<file path="config.mk">
export PLATFORM = ihp-sg13g2
export DESIGN_NAME = alu_muldiv
export DESIGN_NICKNAME = d
export VERILOG_FILES = /design/src/rtl/alu_muldiv_pkg.sv /design/src/rtl/alu_muldiv_muldiv_iter.sv /design/src/rtl/alu_muldiv.sv
export SDC_FILE = /design/constraint.sdc
export NUM_CORES = 1
export LEC_CHECK = 0
export BUFFER_PORTS_ARGS = -buffer_cell sg13g2_buf_2
export CAP_MARGIN = 20
export CORE_ASPECT_RATIO = 1.25
export CORE_MARGIN = 35
export CORE_UTILIZATION = 45
export CTS_BUF_LIST = sg13g2_buf_16
export CTS_CLUSTER_DIAMETER = 200
export DETAILED_ROUTE_END_ITERATION = 12
export RECOVER_POWER = 50
export SLEW_MARGIN = 40
export SYNTH_ARGS = -nofsm -noshare
export SYNTH_HDL_FRONTEND = slang
export SYNTH_SLANG_ARGS = --single-unit
</file>
<file path="constraint.sdc">
create_clock -name clk -period 4.1 [get_ports clk]
set_input_delay 0.205 -clock clk [delete_from_list [all_inputs] [get_ports clk]]
set_output_delay 0.205 -clock clk [all_outputs]
set_load 0.01 [all_outputs]
</file>
<file path="src/rtl/alu_muldiv_pkg.sv">
// Shared constants and types for the ALU / multiply-divide execute block.
// Holds the ALU_OP codes used by the controller, the MD_OP codes that
// select the iterative multiply/divide operation, and the FSM state type.
package alu_muldiv_pkg;

    // Combinational ALU operation codes; any code not listed performs SLL.
    localparam logic [3:0] ALU_ADD = 4'd0;
    localparam logic [3:0] ALU_SUB = 4'd1;
    localparam logic [3:0] ALU_AND = 4'd2;
    localparam logic [3:0] ALU_OR  = 4'd3;
    localparam logic [3:0] ALU_NOR = 4'd4;
    localparam logic [3:0] ALU_SLT = 4'd5;
    localparam logic [3:0] ALU_SRL = 4'd6;
    localparam logic [3:0] ALU_SRA = 4'd7;
    localparam logic [3:0] ALU_SLL = 4'd8;
    localparam logic [3:0] ALU_NOP = 4'd15;

    // Multiply/divide operation codes.
    localparam logic [1:0] MD_MULT  = 2'b00;
    localparam logic [1:0] MD_MULTU = 2'b01;
    localparam logic [1:0] MD_DIV   = 2'b10;
    localparam logic [1:0] MD_DIVU  = 2'b11;

    typedef enum logic [1:0] {
        IDLE = 2'd0,
        RUN  = 2'd1,
        FIX  = 2'd2
    } md_state_t;

    // Signed variants work on operand magnitudes and fix the signs at the end.
    function automatic logic md_is_signed(input logic [1:0] op);
        return (op == MD_MULT) || (op == MD_DIV);
    endfunction

endpackage

</file>
<file path="src/rtl/alu_muldiv_muldiv_iter.sv">
// Iterative multiply/divide unit owning the HI/LO registers.
// Ports:
//   clk, rst          clock, synchronous active-high reset
//   a, b              operands (a is also the MTHI/MTLO data)
//   md_start, md_op   request and operation select
//   hi_we, lo_we      MTHI / MTLO write enables, honoured only when idle
//   md_busy, md_done  unit iterating / one-cycle completion pulse
//   hi, lo            HI and LO registers
// One accumulator serves both operations: the upper half holds the partial
// product (multiply) or the running remainder (divide); the lower half holds
// the multiplier being consumed (multiply) or the dividend being turned into
// the quotient (divide).
module muldiv_iter
    import alu_muldiv_pkg::*;
#(
    parameter int WIDTH = 32
) (
    input  logic             clk,
    input  logic             rst,
    input  logic [WIDTH-1:0] a,
    input  logic [WIDTH-1:0] b,
    input  logic             md_start,
    input  logic [1:0]       md_op,
    input  logic             hi_we,
    input  logic             lo_we,
    output logic             md_busy,
    output logic             md_done,
    output logic [WIDTH-1:0] hi,
    output logic [WIDTH-1:0] lo
);

    localparam int CW = $clog2(WIDTH);
    localparam logic [CW-1:0] CNT_LOAD = CW'(WIDTH - 1);
    localparam logic [CW-1:0] CNT_ONE  = CW'(1);
    localparam logic [CW-1:0] CNT_ZERO = CW'(0);

    md_state_t          state_r, state_next_s;
    logic               accept_s;

    logic [2*WIDTH-1:0] acc_r;
    logic [WIDTH-1:0]   op_r;
    logic [CW-1:0]      count_r;
    logic               is_div_r;
    logic               sign_q_r;
    logic               sign_r_r;
    logic               b_zero_r;
    logic [WIDTH-1:0]   hi_r;
    logic [WIDTH-1:0]   lo_r;
    logic               busy_r;
    logic               done_r;

    logic               op_signed_s;
    logic [WIDTH-1:0]   a_mag_s;
    logic [WIDTH-1:0]   b_mag_s;

    logic [WIDTH-1:0]   acc_hi_s;
    logic [WIDTH-1:0]   acc_lo_s;
    logic [WIDTH:0]     mul_sum_s;
    logic [WIDTH:0]     rem_shift_s;
    logic               rem_ge_s;
    logic [WIDTH-1:0]   rem_diff_s;
    logic [2*WIDTH-1:0] acc_step_s;

    logic [2*WIDTH-1:0] prod_s;
    logic [WIDTH-1:0]   quo_s;
    logic [WIDTH-1:0]   rem_s;
    logic [WIDTH-1:0]   fix_hi_s;
    logic [WIDTH-1:0]   fix_lo_s;

    // FSM state register.
    always_ff @(posedge clk) begin
        if (rst) begin
            state_r <= IDLE;
        end else begin
            state_r <= state_next_s;
        end
    end

    // FSM next-state logic; a START outside IDLE is simply not looked at.
    always_comb begin
        state_next_s = state_r;
        accept_s     = 1'b0;
        case (state_r)
            IDLE: begin
                if (md_start) begin
                    state_next_s = RUN;
                    accept_s     = 1'b1;
                end else begin
                    state_next_s = IDLE;
                end
            end
            RUN: begin
                if (count_r == CNT_ZERO) begin
                    state_next_s = FIX;
                end else begin
                    state_next_s = RUN;
                end
            end
            FIX:     state_next_s = IDLE;
            default: state_next_s = IDLE;
        endcase
    end

    // Operand magnitudes captured at START for the signed operations.
    always_comb begin
        op_signed_s = md_is_signed(md_op);
        if (op_signed_s && a[WIDTH-1]) begin
            a_mag_s = -a;
        end else begin
            a_mag_s = a;
        end
        if (op_signed_s && b[WIDTH-1]) begin
            b_mag_s = -b;
        end else begin
            b_mag_s = b;
        end
    end

    // One iteration: shift-add multiply step or restoring divide step.
    always_comb begin
        acc_hi_s    = acc_r[2*WIDTH-1:WIDTH];
        acc_lo_s    = acc_r[WIDTH-1:0];
        mul_sum_s   = {1'b0, acc_hi_s} + (acc_lo_s[0] ? {1'b0, op_r} : {(WIDTH+1){1'b0}});
        rem_shift_s = {acc_hi_s, acc_lo_s[WIDTH-1]};
        rem_ge_s    = (rem_shift_s >= {1'b0, op_r});
        // The difference is only kept when it is below the divisor, so WIDTH bits suffice.
        rem_diff_s  = rem_shift_s[WIDTH-1:0] - op_r;
        if (is_div_r) begin
            if (rem_ge_s) begin
                acc_step_s = {rem_diff_s, acc_lo_s[WIDTH-2:0], 1'b1};
            end else begin
                acc_step_s = {rem_shift_s[WIDTH-1:0], acc_lo_s[WIDTH-2:0], 1'b0};
            end
        end else begin
            acc_step_s = {mul_sum_s, acc_lo_s[WIDTH-1:1]};
        end
    end

    // Sign correction applied while in FIX.
    always_comb begin
        if (sign_q_r) begin
            prod_s = -acc_r;
        end else begin
            prod_s = acc_r;
        end
        // A zero divisor yields an all-ones quotient magnitude; leave it uncorrected.
        if (sign_q_r && !b_zero_r) begin
            quo_s = -acc_lo_s;
        end else begin
            quo_s = acc_lo_s;
        end
        if (sign_r_r) begin
            rem_s = -acc_hi_s;
        end else begin
            rem_s = acc_hi_s;
        end
        if (is_div_r) begin
            fix_hi_s = rem_s;
            fix_lo_s = quo_s;
        end else begin
            fix_hi_s = prod_s[2*WIDTH-1:WIDTH];
            fix_lo_s = prod_s[WIDTH-1:0];
        end
    end

    // Iteration datapath, HI/LO and status registers.
    always_ff @(posedge clk) begin
        if (rst) begin
            acc_r    <= {(2*WIDTH){1'b0}};
            op_r     <= {WIDTH{1'b0}};
            count_r  <= CNT_ZERO;
            is_div_r <= 1'b0;
            sign_q_r <= 1'b0;
            sign_r_r <= 1'b0;
            b_zero_r <= 1'b0;
            hi_r     <= {WIDTH{1'b0}};
            lo_r     <= {WIDTH{1'b0}};
            busy_r   <= 1'b0;
            done_r   <= 1'b0;
        end else begin
            done_r <= 1'b0;
            case (state_r)
                IDLE: begin
                    // MTHI/MTLO land now even if a START is accepted alongside.
                    if (hi_we) begin
                        hi_r <= a;
                    end
                    if (lo_we) begin
                        lo_r <= a;
                    end
                    if (accept_s) begin
                        acc_r    <= {{WIDTH{1'b0}}, a_mag_s};
                        op_r     <= b_mag_s;
                        count_r  <= CNT_LOAD;
                        is_div_r <= md_op[1];
                        sign_q_r <= op_signed_s & (a[WIDTH-1] ^ b[WIDTH-1]);
                        sign_r_r <= (md_op == MD_DIV) & a[WIDTH-1];
                        b_zero_r <= (b == {WIDTH{1'b0}});
                        busy_r   <= 1'b1;
                    end
                end
                RUN: begin
                    acc_r   <= acc_step_s;
                    count_r <= count_r - CNT_ONE;
                end
                FIX: begin
                    hi_r   <= fix_hi_s;
                    lo_r   <= fix_lo_s;
                    done_r <= 1'b1;
                    busy_r <= 1'b0;
                end
                default: begin
                    busy_r <= 1'b0;
                end
            endcase
        end
    end

    assign md_busy = busy_r;
    assign md_done = done_r;
    assign hi      = hi_r;
    assign lo      = lo_r;

endmodule

</file>
<file path="src/rtl/alu_muldiv.sv">
// Execute-stage ALU with an attached iterative multiply/divide unit.
// Ports:
//   clk, rst          clock, synchronous active-high reset
//   A, B, ALU_OP      operands and combinational op select
//   ALU_OUT           combinational ALU result
//   MD_START, MD_OP   multiply/divide request and operation
//   MD_BUSY, MD_DONE  unit iterating / one-cycle completion pulse
//   HI_WE, LO_WE      MTHI / MTLO write enables (data from A)
//   HI, LO            HI and LO registers
module alu_muldiv
    import alu_muldiv_pkg::*;
#(
    parameter int WIDTH = 32
) (
    input  logic             clk,
    input  logic             rst,
    input  logic [WIDTH-1:0] A,
    input  logic [WIDTH-1:0] B,
    input  logic [3:0]       ALU_OP,
    output logic [WIDTH-1:0] ALU_OUT,
    input  logic             MD_START,
    input  logic [1:0]       MD_OP,
    output logic             MD_BUSY,
    output logic             MD_DONE,
    input  logic             HI_WE,
    input  logic             LO_WE,
    output logic [WIDTH-1:0] HI,
    output logic [WIDTH-1:0] LO
);

    localparam int SHW = $clog2(WIDTH);

    logic [SHW-1:0] shamt_s;
    logic           slt_s;

    assign shamt_s = A[SHW-1:0];
    assign slt_s   = ($signed(A) < $signed(B));

    // Combinational operation mux; unknown codes and NOP fall through to SLL.
    always_comb begin
        ALU_OUT = B << shamt_s;
        case (ALU_OP)
            ALU_ADD: ALU_OUT = A + B;
            ALU_SUB: ALU_OUT = A - B;
            ALU_AND: ALU_OUT = A & B;
            ALU_OR:  ALU_OUT = A | B;
            ALU_NOR: ALU_OUT = ~(A | B);
            ALU_SLT: ALU_OUT = {{(WIDTH-1){1'b0}}, slt_s};
            ALU_SRL: ALU_OUT = B >> shamt_s;
            ALU_SRA: ALU_OUT = $signed(B) >>> shamt_s;
            ALU_SLL: ALU_OUT = B << shamt_s;
            default: ALU_OUT = B << shamt_s;
        endcase
    end

    muldiv_iter #(
        .WIDTH(WIDTH)
    ) u_muldiv_iter (
        .clk      (clk),
        .rst      (rst),
        .a        (A),
        .b        (B),
        .md_start (MD_START),
        .md_op    (MD_OP),
        .hi_we    (HI_WE),
        .lo_we    (LO_WE),
        .md_busy  (MD_BUSY),
        .md_done  (MD_DONE),
        .hi       (HI),
        .lo       (LO)
    );

endmodule

</file>
* Word-level counts from Yosys, hierarchy flattened
Cells that the tools add are included.
** Word-level totals
- Word-level logic and storage cells :: 91
- Flip-flop bits (word level) :: 173
- Bits of input ports :: 75
- Bits in latches :: 0
- Output and inout port bits :: 98
- Bits in writable memories :: 0
- Memories kept :: 0
- Memory bits (read-only) :: 0
** Operators by class
- Add/sub/neg operators :: 10
- Mux-type cells :: 27
- Divide/modulo/power cells :: 0
- Equal/unequal tests :: 13
- Reductions and logical operators :: 17
- Bitwise operators :: 7
- Magnitude comparators :: 2
- Shift operators :: 3
- Multiply operators :: 0
** Operators by type and width (count)
- two-way mux 32 bit :: 9
- two-way mux 64 bit :: 4
- one-hot mux 32 bit (8 select lines) :: 1
- negation 32 bit :: 4
- one-hot mux 32 bit (2 select lines) :: 2
- one-hot mux 64 bit (2 select lines) :: 1
- negation 64 bit :: 1
- subtractor 32 bit :: 2
- adder 32 x 33 -> 33 bit :: 1
- >= comparator 33 x 32 -> 1 bit :: 1
- adder 32 bit :: 1
- bitwise AND 32 bit :: 1
- zero test 32 bit :: 1
- less-than comparator 32 bit :: 1
- inverter 32 bit :: 1
- bitwise OR 32 bit :: 1
- << shifter 32 x 5 -> 32 bit :: 1
- right shift 32 x 5 -> 32 bit :: 1
- >>> shifter 32 x 5 -> 32 bit :: 1
- == test 4 x 3 -> 1 bit (second input constant) :: 4
- one-hot mux 5 bit (2 select lines) :: 1
- AND reduction 2 bit :: 5
- == test 4 x 2 -> 1 bit (second input constant) :: 2
- zero test 5 bit :: 1
- 20 further kinds :: 31

* Logic depth before layout (Yosys ltp)
Gate-level depths: netlist of the first run.
- Word-level depth :: 6
- Mapped depth :: 25
- Gate-level depth less buffers :: 17

* Hierarchy
A second synthesis of the first run with hierarchy kept.
** Second synthesis, totals
- Cell total of the unflattened synthesis :: 3791
- Area, all modules :: 43328.1 µm²
** By module, submodules not included
- muldiv_iter :: instances 1, cells an instance 2339, seq. area each 8475.1 µm², area each 28937.2 µm²
- alu_muldiv :: instances 1, cells an instance 1452, seq. area each 0.0 µm², area each 14391.0 µm²

* Least setup slack after synthesis of the first run
OpenSTA, ideal clock, no wires.
- Path kind :: register to register
- Start point :: register u_muldiv_iter.acc_r[1]
- End point :: register u_muldiv_iter.hi_r[30], in the netlist u_muldiv_iter.hi[30]
- Required time :: 3.972 ns
- Path slack :: 0.997 ns
- Path buffers :: 7
- Arrival :: 2.975 ns
- Cell stages (with the launch flop) :: 25
- Setup time :: 0.128 ns
- Period minus slack after synthesis :: 3.103 ns
- Cells stage by stage :: dfrbpq_1 -> buf_4 -> nor4_2 -> and4_1 -> buf_8 -> nand4_1 -> buf_4 -> nor4_2 -> nand3b_1 -> buf_2 -> or3_1 -> buf_4 -> nor3_2 -> a21oi_2 -> nor4_2 -> nand4_1 -> nor3_2 -> and2_1 -> buf_2 -> nand3_1 -> buf_4 -> nor4_2 -> a21oi_1 -> xnor2_1 -> o21ai_1
** Between the ends
- Cells in the longest elaborated chain, start to end :: 4
** RTL lines
- from (decl) :: line alu_muldiv_muldiv_iter.sv:40 : logic [2*WIDTH-1:0] acc_r;
- from (signal assigned) :: line alu_muldiv_muldiv_iter.sv:169 : acc_r <= {(2*WIDTH){1'b0}};
- from (signal assigned) :: line alu_muldiv_muldiv_iter.sv:192 : acc_r <= {{WIDTH{1'b0}}, a_mag_s};
- from (signal assigned) :: line alu_muldiv_muldiv_iter.sv:203 : acc_r <= acc_step_s;
- negation 64 bit :: line alu_muldiv_muldiv_iter.sv:142 : prod_s = -acc_r;
- two-way mux 64 bit :: line alu_muldiv_muldiv_iter.sv:141 : if (sign_q_r) begin
- two-way mux 32 bit :: line alu_muldiv_muldiv_iter.sv:157 : if (is_div_r) begin
- one-hot mux 32 bit (2 select lines) :: line alu_muldiv_muldiv_iter.sv:182 : case (state_r)
- to (signal assigned) :: line alu_muldiv_muldiv_iter.sv:176 : hi_r <= {WIDTH{1'b0}};
- to (signal assigned) :: line alu_muldiv_muldiv_iter.sv:207 : hi_r <= fix_hi_s;
- to (decl) :: line alu_muldiv_muldiv_iter.sv:47 : logic [WIDTH-1:0] hi_r;
Every way passes these cells.
A chain may end at the register's enable or synchronous reset.

* Worst setup path after layout of the first run
Ends and elaborated chain as after synthesis.

==> results by group, run 1 <==
Power and ir drop
  • Max VDD drop: about 0.0089 V
  • Leakage: 2.85 µW
  • Pwr Total: around 6500 µW
  • Power density cells: 149 nW/µm²

Clock network
  • CTS tree: built
  • H-tree Lvls: 5
  • CTS root buf: buf_16
  • Post_cts resized: 0
  • Register clock-pin slew on the reported worst setup and hold paths: 0.02 ns
  • Post-CTS Setup Inserts: 0
  • TritonCTS buffer count: 49
  • Hold-fix buffers, CTS: 0
  • Clk buf depth: 3
  • Worst-skew pair later-pin latency: 0.30 ns
  • Clk sinks: around 170

STA
  • Final Skew: 0.00945 ns
  • Period minus WS final: around 3.7 ns
  • Final Max Tran Viols: 0
  • # setup viols final: 0
  • Fmax: approximately 270 MHz
  • Final TNS setup: 0 ns
  • Unrepaired setup endpoints after global routing: false
  • Final Cycle Share: 90.7%
  • Measured slew at the worst slew-check pin: ~0.72 ns
  • Max transition margin: 71.4%
  • Final Hold Viols: 0
  • Max-fanout violation count: 1

Global route
  • GR Overflow Total: 0
  • Antenna violations before repair: 0
  • First-pass GRT wire length: 177000 µm
  • Metal3 Track Usage GR: 17.9%
  • Vias in the first global route: 23400
  • Largest net degree at the start of global routing: 17
  • Total GRT Usage: 11.5%
  • Metal4 usage: 1.46%
  • Grt peak-use layer: Metal2
  • Global Route Metal2 Usage: 27.7%

Detailed routing
  • Remaining DRCs: 0
  • Final WL: roughly 120000 µm
  • Via density: 6.70
  • Via count: 25500
  • DRT Pass-1 Iters: 5
  • WL/cell: 32.0 µm
  • DR iter-0 viols: 1973
  • Routed wl Metal3: 53400 µm
  • Wire length on Metal4: 13100 µm
  • Post-route ant nets: 0
  • WL Metal2: 55400 µm

Layout
  • Share of post-route cells with drive strength above 1: approximately 4.2%
  • Final Instance Area: 43900 µm²
  • ANT cells: 0
  • Area grow syn2layout: 10.7%
  • Filler Cells Inserted: 5549
  • Final nets: just under 4000

Floorplan
  • # rows: 87
  • Tap Cells: 0
  • Core ar.: 87300 µm²
  • Chip width: between 300 and 400 µm
  • I/O pins: approximately 170
  • DIE AREA: 135000 µm²
  • Initial core utilization: 45.5%
  • Die Ht: 402 µm

Synth
  • Largest cells by area after synthesis: dfrbpq_1 (21%), o21ai_1 (9.0%), nor2_1 (8.2%)
  • Top-area cell type share of the netlist area: 21.3%
  • Post-synth top flop: dfrbpq_1
  • Area leader, netlist: dfrbpq_1
  • Count of cell types in the netlist: 34
  • Cell with the most instances after synthesis: nor2_1
  • Netlist Area Pre-Place: 39700 µm²
  • Seq cells post-synth: 173
  • Syn. warnings: 1
  • Synth cell count leaders: nor2_1 (447), buf_1 (438), nand2_1 (429)
  • Syn_area_per_cell: 11.3 µm²
  • Register area share after synthesis: 21.3%
  • Cells after Synth: 3500

Place
  • Gp weighted congestion: 0.588
  • Dpl hpwl: roughly 100000 µm
  • Cell Area, Placed: approximately 42000 µm²
  • I/O Buffers: 172

Worst setup path
  • WP data arrival: 3.88 ns
  • Crit Path Max Fanout: 7
  • Kind of critical path: reg -> reg
  • Critical path launch point type: register
  • Worst Path Required: 4.26 ns
  • Critical path endpoint category: register

Flow run
  • Max_cap viols: 0

Run status
  • Status: finished, violations left
  • Violated checks: max-fanout violations

Min path
  • Worst hold path type: in -> reg
## metal layers
metal / vias up / share of wire [%]
Metal1: 12300 / -
Metal2: 11800 / 45
Metal3: 1378 / 44
Metal4: 32 / 11
Metal5: - / 0.17
## cells in the final DEF, fill, tap and decap left out, types with 70 or more instances in the layout
master    synthesis  routed
a22oi_1         145     145
nor2_1          447     447
xnor2_1         222     222
nand2b_1         70      70
dfrbpq_1        173     173
tiehi             1     173
mux2_1          121     121
nand2_1         429     429
nor3_1          141     141
buf_2             5     102
inv_1           111     124
nor2b_1          78      78
o21ai_1         396     396
a21oi_1         278     278
buf_1           438     424
## final timing paths
kind,slack (ns),end,startpoint,depth (start not counted)
min reg2reg,0.28,u_muldiv_iter.state_r[1]$_SDFF_PP0_,u_muldiv_iter.count_r[4]$_SDFFE_PP0P_,1
min,0.1,u_muldiv_iter.is_div_r$_SDFFE_PP0P_,MD_OP[1],3
max,0.38,u_muldiv_iter.hi[30]$_SDFFE_PP0P_,u_muldiv_iter.acc_r[1]$_SDFFE_PP0P_,18
max reg2reg,0.38,u_muldiv_iter.hi[30]$_SDFFE_PP0P_,u_muldiv_iter.acc_r[1]$_SDFFE_PP0P_,18
## worst max-delay path, cell delays in order, from the launching register on
cell and delay [ns]:
dfrbpq_1 0.23, nor4_2 0.21, and4_1 0.25, nand4_1 0.30
nor4_2 0.24, nand3b_1 0.24, or3_1 0.23, nor3_2 0.18
a21oi_2 0.22, nor4_2 0.20, nand4_1 0.26, nor3_2 0.12
and2_1 0.16, nand3_1 0.16, nor4_2 0.16, buf_8 0.13
a21oi_1 0.07, xnor2_1 0.11, o21ai_1 0.10
## final cells by class
class | count | area (µm²) | share of cell area, %
multi-input cells | 2765 | 27300 | 62.1
repair buffers | 527 | 4030 | 9.16
clock buffers | 49 | 2220 | 5.06
clock inverters | 13 | 70.8 | 0.161
inverters | 111 | 604 | 1.37
tie cells | 173 | 1260 | 2.86
flip-flops and latches | 173 | 8480 | 19.3
## sequential cells by signal (all words and copies together), names as in the netlist
register and cells:
u_muldiv_iter.acc_r 64, u_muldiv_iter.b_zero_r 1, u_muldiv_iter.count_r 5, u_muldiv_iter.hi 32
u_muldiv_iter.is_div_r 1, u_muldiv_iter.lo 32, u_muldiv_iter.md_busy 1, u_muldiv_iter.md_done 1
u_muldiv_iter.op_r 32, u_muldiv_iter.sign_q_r 1, u_muldiv_iter.sign_r_r 1, u_muldiv_iter.state_r 2
## stage by stage
stage	instances	utilization [%]	worst slack, ns	hold slack [ns]
CTS	3810	50.5	0.239	0.0605
floorplan	3672	-	0.997	0.253
detailed placement	3748	47.8	0.232	0.269
global route	3811	50.3	0.0481	0.0809
finish	3811	50.3	0.383	0.0968
global placement	3748	47.8	0.369	0.268
## report_power, final
group	switching [µW]	internal, µW
combinational	986	577
clock	697	1740
sequential	92.8	2440
total	1780	4750
## logic make-up after synthesis
kind of cell	count (synthesis)	share of synthesized area, %
multiplexers	124	5.82
other	1	0.0183
flip-flops	173	21.3
buffers and inverters	561	9.92
AND/OR/NAND/NOR	1434	29.6
XOR/XNOR	282	10.3
AO/OA/AOI/OAI	925	23.0
Note: power is estimated with default switching activity, not from simulation.
==> run 2, diff against run 1 <==
PLACE_DENSITY = 0.59   (was default)
==> run 2 against run 1 <==
- the run still ends with max-fanout violations unresolved
- cell count shrank 0.21%
- routed wire length increased by 4.1%
- worst hold slack better by 0.012 ns
- sequential share of layout area about the same
- clock power about the same
- cell area shrank 0.14%
- utilization down 0.069 points
- via count grew 0.89%
==> results by group, run 2 (synthesized netlist as in run 1, its figures left out) <==
Run status
  • Status: finished, violations left
  • Violated checks: max-fanout violations

Floorplan
  • Chip width: 336 µm (unchanged)
  • Core ar.: 87300 µm² (unchanged)
  • Tap Cells: 0 (unchanged)
  • DIE AREA: 135000 µm² (unchanged)
  • # rows: 87 (unchanged)
  • Initial core utilization: 45.5% (unchanged)
  • I/O pins: 173 (unchanged)
  • Die Ht: 402 µm (unchanged)

Power and ir drop
  • Sequential Power Share: 38.6% (about the same)
  • Combinational power share: 24.0% (about the same)
  • Switch Pwr: 1800 µW (+1.3%)
  • Switching part of the total: 27.5% (+0.28 points)
  • Max VDD drop: 0.0180 V (+100%)
  • Leakage: 2.86 µW (+0.59%)
  • Pwr Total: 6550 µW (+0.31%)
  • Internal: 4750 µW (about the same)
  • Clock share of power: 37.3% (about the same)
  • Power density cells: 149 nW/µm² (+0.44%)

Clock network
  • Clk buf depth: 3 (unchanged)
  • Register clock-pin slew on the reported worst setup and hold paths: 0.02 ns (about the same)
  • Worst-skew pair later-pin latency: 0.31 ns (about the same)
  • Clk sinks: 173 (unchanged)
  • Post_cts resized: 0 (unchanged)
  • CTS tree: built
  • H-tree Lvls: 5 (unchanged)
  • CTS root buf: buf_16
  • TritonCTS buffer count: 49 (unchanged)

Worst setup path
  • Slowest stage delay, CP: 0.36 ns (+0.06 ns)
  • Critical path's slowest cell: nor3_1
  • WP data arrival: 3.64 ns (-0.24 ns)
  • Worst Path Required: 3.89 ns (-0.37 ns)
  • Most Frequent Cell on Critical Path: a221oi_1
  • Worst R2R End: u_muldiv_iter.hi[25]$_SDFFE_PP0P_
  • Crit path cell chain: buf_2 -> buf_1 -> nor2b_1 -> a221oi_1 -> o21ai_1 -> a21o_1 -> nand3_1 -> a221oi_1 -> nor3_1 -> o21ai_1 -> a221oi_1 -> or4_1 -> a21oi_1 -> nor3_1 -> o21ai_1 -> a221oi_1 -> mux2_1 -> nand2b_1 -> nand3_1 -> buf_2
  • Critical path endpoint category: primary output
  • Worst R2R Start: u_muldiv_iter.acc_r[1]$_SDFFE_PP0P_
  • Critical path launch point type: input pin
  • Kind of critical path: in -> out
  • R2R Setup Slk: 0.36 ns (-0.02 ns)
  • Crit Path Max Fanout: 6 (-1)
  • Worst r2r path cells: 18 (unchanged)

Layout
  • Area grow syn2layout: 10.5%
  • ANT cells: 0 (unchanged)
  • Final nets: 3867 (-0.21%)
  • Commonest non-fill, non-tap cell in the layout: nor2_1
  • Most frequent cells in the layout: nor2_1 (447), nand2_1 (429), buf_1 (412)
  • Reg with most FFs: u_muldiv_iter.acc_r
  • Largest register FFs: 64 (unchanged)
  • Share of post-route cells with drive strength above 1: 4.29% (+0.11 points)
  • Final Instance Area: 43900 µm² (-0.14%)
  • Util after Layout: 50.3% (-0.069 points)

STA
  • Final TNS setup: 0 ns (unchanged)
  • Final Cycle Share: 93.7% (+3.0 points)
  • Final Max Tran Viols: 0 (unchanged)
  • Final Skew: 0.0179 ns (+0.00842 ns)
  • Final Hold Viols: 0 (unchanged)
  • Final Hold Slack: 0.109 ns (+0.0122 ns)
  • Unrepaired setup endpoints after global routing: false
  • Max-fanout violation count: 1 (unchanged)
  • Period minus WS final: 3.84 ns (+0.124 ns)
  • Max transition margin: 72.4% (+1.0 points)
  • Measured slew at the worst slew-check pin: 0.691 ns (-0.0254 ns)
  • Fmax: 260 MHz (-3.2%)
  • # setup viols final: 0 (unchanged)

Global route
  • First-pass GRT wire length: 184000 µm (+4.3%)
  • Antenna violations before repair: 0 (unchanged)
  • Largest net degree at the start of global routing: 17 (unchanged)
  • Total GRT Usage: 12.0% (+0.49 points)
  • Vias in the first global route: 24300 (+3.9%)
  • GR Overflow Total: 0 (unchanged)

Min path
  • Worst hold path type: in -> reg
  • Worst Hold Depth: 3 (unchanged)
  • Hold Crit Endpoint: u_muldiv_iter.sign_r_r$_SDFFE_PP0P_
  • Min-Delay Startpoint: MD_OP[1]

Place
  • Dpl hpwl: 106000 µm (+4.1%)
  • I/O Buffers: 172 (unchanged)
  • Gp weighted congestion: 0.575 (-2.2%)
  • Cell Area, Placed: 41700 µm² (-0.13%)

Detailed routing
  • Final WL: 127000 µm (+4.1%)
  • Via density: 6.77 (+1.1%)
  • Remaining DRCs: 0 (unchanged)
  • WL Metal2: 58400 µm (+5.5%)
  • WL/cell: 33.4 µm (+4.3%)
  • Via count: 25800 (+0.89%)
  • Post-route ant nets: 0 (unchanged)
  • DR iter-0 viols: 2243 (+14%)
  • Wire length on Metal4: 11500 µm (-12%)
  • DRT Pass-1 Iters: 5 (unchanged)
  • Routed wl Metal3: 56600 µm (+6.0%)

Flow run
  • Max_cap viols: 0 (unchanged)
## run 2: cell count changes in the layout (fill, tap and decap cells not counted)
| cell | before | now |
|---|---|---|
| buf_1 | 424 | 412 |
| buf_4 | 0 | 1 |
| buf_8 | 1 | 0 |
| buf_2 | 102 | 106 |
## run 2: worst max-delay path: cells and delay by family
family | cells | cell delay, ns
and+or+nand+nor | 7 | 1.16
buffers and inverters | 3 | 0.33
muxes | 1 | 0.25
AOI/OAI and AO/OA | 9 | 1.68
## run 2: what timing repair did
item                       CTS  global route
setup buffers                0             1
hold buffers                 0             0
setup endpoints to repair    0             6
## run 2: layout make-up
class	count	area (µm²)
Clock buffer	49	2220
Fill cell	5531	43400
Inverter	111	604
Timing Repair Buffer	519	3970
Clock inverter	13	70.8
Tie cell	173	1260
Multi-Input combinational cell	2765	27300
Sequential cell	173	8480
## run 2: worst max path at each step
stage                                              from                                 to  slack [ns]  cells past startpoint
CTS                 u_muldiv_iter.acc_r[1]$_SDFFE_PP0P_  u_muldiv_iter.hi[28]$_SDFFE_PP0P_        0.30                     17
finish                                             B[0]                        ALU_OUT[31]        0.26                     20
detailed placement  u_muldiv_iter.acc_r[1]$_SDFFE_PP0P_  u_muldiv_iter.hi[28]$_SDFFE_PP0P_        0.31                     17
global route                                       B[0]                         ALU_OUT[0]        0.07                     20
floorplan           u_muldiv_iter.acc_r[1]$_SDFFE_PP0P_  u_muldiv_iter.hi[30]$_SDFFE_PP0P_         1.0                     24
global placement    u_muldiv_iter.acc_r[1]$_SDFFE_PP0P_  u_muldiv_iter.hi[30]$_SDFFE_PP0P_        0.41                     17
## run 2: per-layer routing
| metal | track usage [%] | part of all wire [%] |
|---|---|---|
| Metal2 | 28.5 | 46 |
| Metal3 | 19.2 | 45 |
| Metal4 | 1.30 | 9.1 |
| Metal5 | 0 | 0.36 |
## run 2: power groups by stage
stage | clock, µW | combinational (µW) | sequential, µW
CTS | 2460 | 1550 | 2530
global placement | 0 | 1530 | 2540
global route | 2550 | 1720 | 2550
finish | 2450 | 1570 | 2530
floorplan | 0 | 1130 | 2480
detailed placement | 0 | 1540 | 2550
## run 2: through the flow
stage | cells | setup WS [ns]
floorplan | 3672 | 0.997
global placement | 3740 | 0.405
detailed placement | 3740 | 0.314
CTS | 3802 | 0.302
global route | 3803 | 0.0703
finish | 3803 | 0.259
==> run 3, diff against run 2 <==
CORE_UTILIZATION = 40   (was 45)
PLACE_DENSITY = 0.53   (was 0.59)
==> run 3 against run 2 <==
- the flow still finishes with violations (max-fanout violations)
- largest cell class unchanged
- global-route usage shrank 0.78 points
- highest routed layer unchanged
- power up 0.35%
- clock-buffer cell count is the same
- clock power about the same
- non-clock buffer count up 16
- utilization is 5.4 points lower
- register-to-register slack better by 0.05 ns
==> results by group, run 3 (synthesized netlist as in run 1, its figures left out) <==
Clock network
  • Clk sinks: 173 (unchanged)
  • Register clock-pin slew on the reported worst setup and hold paths: 0.02 ns (about the same)
  • Clk buf depth: 3 (unchanged)
  • Worst-skew pair later-pin latency: 0.32 ns (about the same)
  • CTS tree: built
  • Post_cts resized: 0 (unchanged)
  • H-tree Lvls: 5 (unchanged)
  • TritonCTS buffer count: 49 (unchanged)
  • CTS root buf: buf_16

Layout
  • Non-Filler Instances: 3819 (+0.42%)
  • Commonest non-fill, non-tap cell in the layout: nor2_1
  • Most frequent cells in the layout: nor2_1 (447), nand2_1 (429), buf_1 (427)
  • Filler Cells Inserted: 6390 (+16%)
  • Reg with most FFs: u_muldiv_iter.acc_r
  • Final Instance Area: 44000 µm² (+0.29%)
  • Largest register FFs: 64 (unchanged)
  • Area grow syn2layout: 10.8%
  • Share of post-route cells with drive strength above 1: 4.27% (-0.018 points)
  • ANT cells: 0 (unchanged)
  • Final nets: 3883 (+0.41%)

Detailed routing
  • Wire length on Metal4: 9130 µm (-21%)
  • Post-route ant nets: 0 (unchanged)
  • Remaining DRCs: 0 (unchanged)
  • WL Metal2: 62100 µm (+6.3%)
  • Via density: 6.62 (-2.3%)
  • Routed wl Metal3: 59000 µm (+4.3%)
  • Via count: 25300 (-1.9%)
  • Final WL: 130000 µm (+2.7%)
  • DRT Pass-1 Iters: 4 (-1)
  • DR iter-0 viols: 1971 (-12%)
  • WL/cell: 34.2 µm (+2.3%)

STA
  • Measured slew at the worst slew-check pin: 0.786 ns (+0.0955 ns)
  • PnR worst setup slack: 0.370 ns (+0.111 ns)
  • Final Hold Viols: 0 (unchanged)
  • Final TNS setup: 0 ns (unchanged)
  • Final Max Tran Viols: 0 (unchanged)
  • Final Cycle Share: 91.0% (-2.7 points)
  • Fmax: 268 MHz (+3.0%)
  • Max transition margin: 68.6% (-3.8 points)
  • Unrepaired setup endpoints after global routing: false
  • Max-fanout violation count: 1 (unchanged)
  • Final Hold Slack: 0.108 ns (-0.00138 ns)
  • Final Skew: 0.0362 ns (+0.0183 ns)
  • Period minus WS final: 3.73 ns (-0.111 ns)
  • # setup viols final: 0 (unchanged)

Power and ir drop
  • Power density cells: 149 nW/µm² (about the same)
  • Clock share of power: 37.5% (+0.2 points)
  • Leakage: 3.51 µW (+23%)
  • Sequential Power Share: 38.5% (about the same)
  • Max VDD drop: 0.00566 V (-69%)
  • Switch Pwr: 1820 µW (+1.1%)
  • Switching part of the total: 27.7% (+0.21 points)
  • Combinational power share: 24.0% (about the same)
  • Internal: 4750 µW (about the same)

Global route
  • Vias in the first global route: 24200 (-0.58%)
  • GR Overflow Total: 0 (unchanged)
  • First-pass GRT wire length: 188000 µm (+1.8%)
  • Antenna violations before repair: 2 (+2)
  • Largest net degree at the start of global routing: 17 (unchanged)
  • Total GRT Usage: 11.2% (-0.78 points)

Min path
  • Worst Hold Depth: 3 (unchanged)
  • Worst hold path type: in -> reg

Place
  • Cell Area, Placed: 41800 µm² (+0.27%)
  • Gp weighted congestion: 0.543 (-5.5%)
  • DP Cell Count: 3755 (+0.40%)
  • Setup WS pre-CTS: 0.346 ns (+0.0327 ns)
  • Dpl hpwl: 109000 µm (+3.3%)
  • I/O Buffers: 172 (unchanged)

Worst setup path
  • Critical path launch point type: input pin
  • WP data arrival: 3.53 ns (-0.11 ns)
  • Worst Path Required: 3.89 ns (about the same)
  • Kind of critical path: in -> out
  • Worst r2r path cells: 18 (unchanged)
  • Crit Path Max Fanout: 7 (+1)
  • Critical path endpoint category: primary output

Floorplan
  • DIE AREA: 149000 µm² (+10%)
  • Tap Cells: 0 (unchanged)
  • Die Ht: 422 µm (+5.0%)
  • Chip width: 352 µm (+4.8%)
  • Core ar.: 98000 µm² (+12%)
  • Initial core utilization: 40.5% (-5.0 points)
  • # rows: 92 (+5.7%)
  • I/O pins: 173 (unchanged)

Run status
  • Status: finished, violations left
  • Violated checks: max-fanout violations

Flow run
  • Max_cap viols: 0 (unchanged)
==> run 3: cell count changes in the layout (fill, tap and decap cells not counted) <==
cell,before,now
buf_1,412,427
dlygate4sd3_1,0,1
==> run 3: worst paths after layout <==
kind	slack, ns	start	end
max	0.37	B[1]	ALU_OUT[0]
min reg2reg	0.29	u_muldiv_iter.md_busy$_SDFFE_PP0P_	u_muldiv_iter.md_busy$_SDFFE_PP0P_
max reg2reg	0.41	u_muldiv_iter.acc_r[1]$_SDFFE_PP0P_	u_muldiv_iter.hi[29]$_SDFFE_PP0P_
min	0.11	MD_OP[1]	u_muldiv_iter.is_div_r$_SDFFE_PP0P_
==> run 3: worst max-delay path, cell delays in order <==
cell and delay [ns]:
buf_1 0.13, buf_1 0.17, nand2b_1 0.13, a221oi_1 0.24, o21ai_1 0.16, a21o_1 0.16, nand3_1 0.10, a221oi_1 0.12
nor3_1 0.24, o21ai_1 0.21, a221oi_1 0.24, or4_1 0.20, a21oi_1 0.08, nor3_1 0.23, o21ai_1 0.10, a221oi_1 0.35
a21oi_1 0.15, nor2_1 0.12, o21ai_1 0.09, buf_2 0.10
==> run 3: power by group through the flow <==
stage | Clock, µW | Combinational [µW] | Sequential (µW)
final | 2460 | 1580 | 2530
after global routing | 2570 | 1740 | 2550
after CTS | 2490 | 1570 | 2530
after detailed placement | 0 | 1560 | 2550
after global placement | 0 | 1550 | 2550
after floorplan | 0 | 1130 | 2480
==> run 3: metrics by stage <==
stage          util [%]  total power [µW]
3_3_place_gp       42.7              4100
6_report           44.9              6580
2_1_floorplan         -              3610
5_1_grt            44.9              6860
3_5_place_dp       42.7              4110
4_1_cts            45.0              6600
==> run 3: per-layer routing <==
layer,up-vias,share of wire (%),global-route usage (%)
Metal2,11800,48,26.5
Metal5,-,0.16,0
Metal1,12300,-,-
Metal3,1110,45,18.3
Metal4,19,7.0,0.879
==> run 3: layout make-up <==
cell class	instances	area, µm²	area share, %
Multi-Input combinational cell	2765	27300	62.0
Sequential cell	173	8480	19.3
Timing Repair Buffer	535	4090	9.30
Clock buffer	49	2220	5.05
Tie cell	173	1260	2.85
Inverter	111	604	1.37
Clock inverter	13	70.8	0.161
==> run 3: repair_timing <==
item	in CTS	in global routing
setup endpoints to repair	0	6
hold buffers	0	1
setup buffers	0	1
endpoints found under the hold margin	0	1
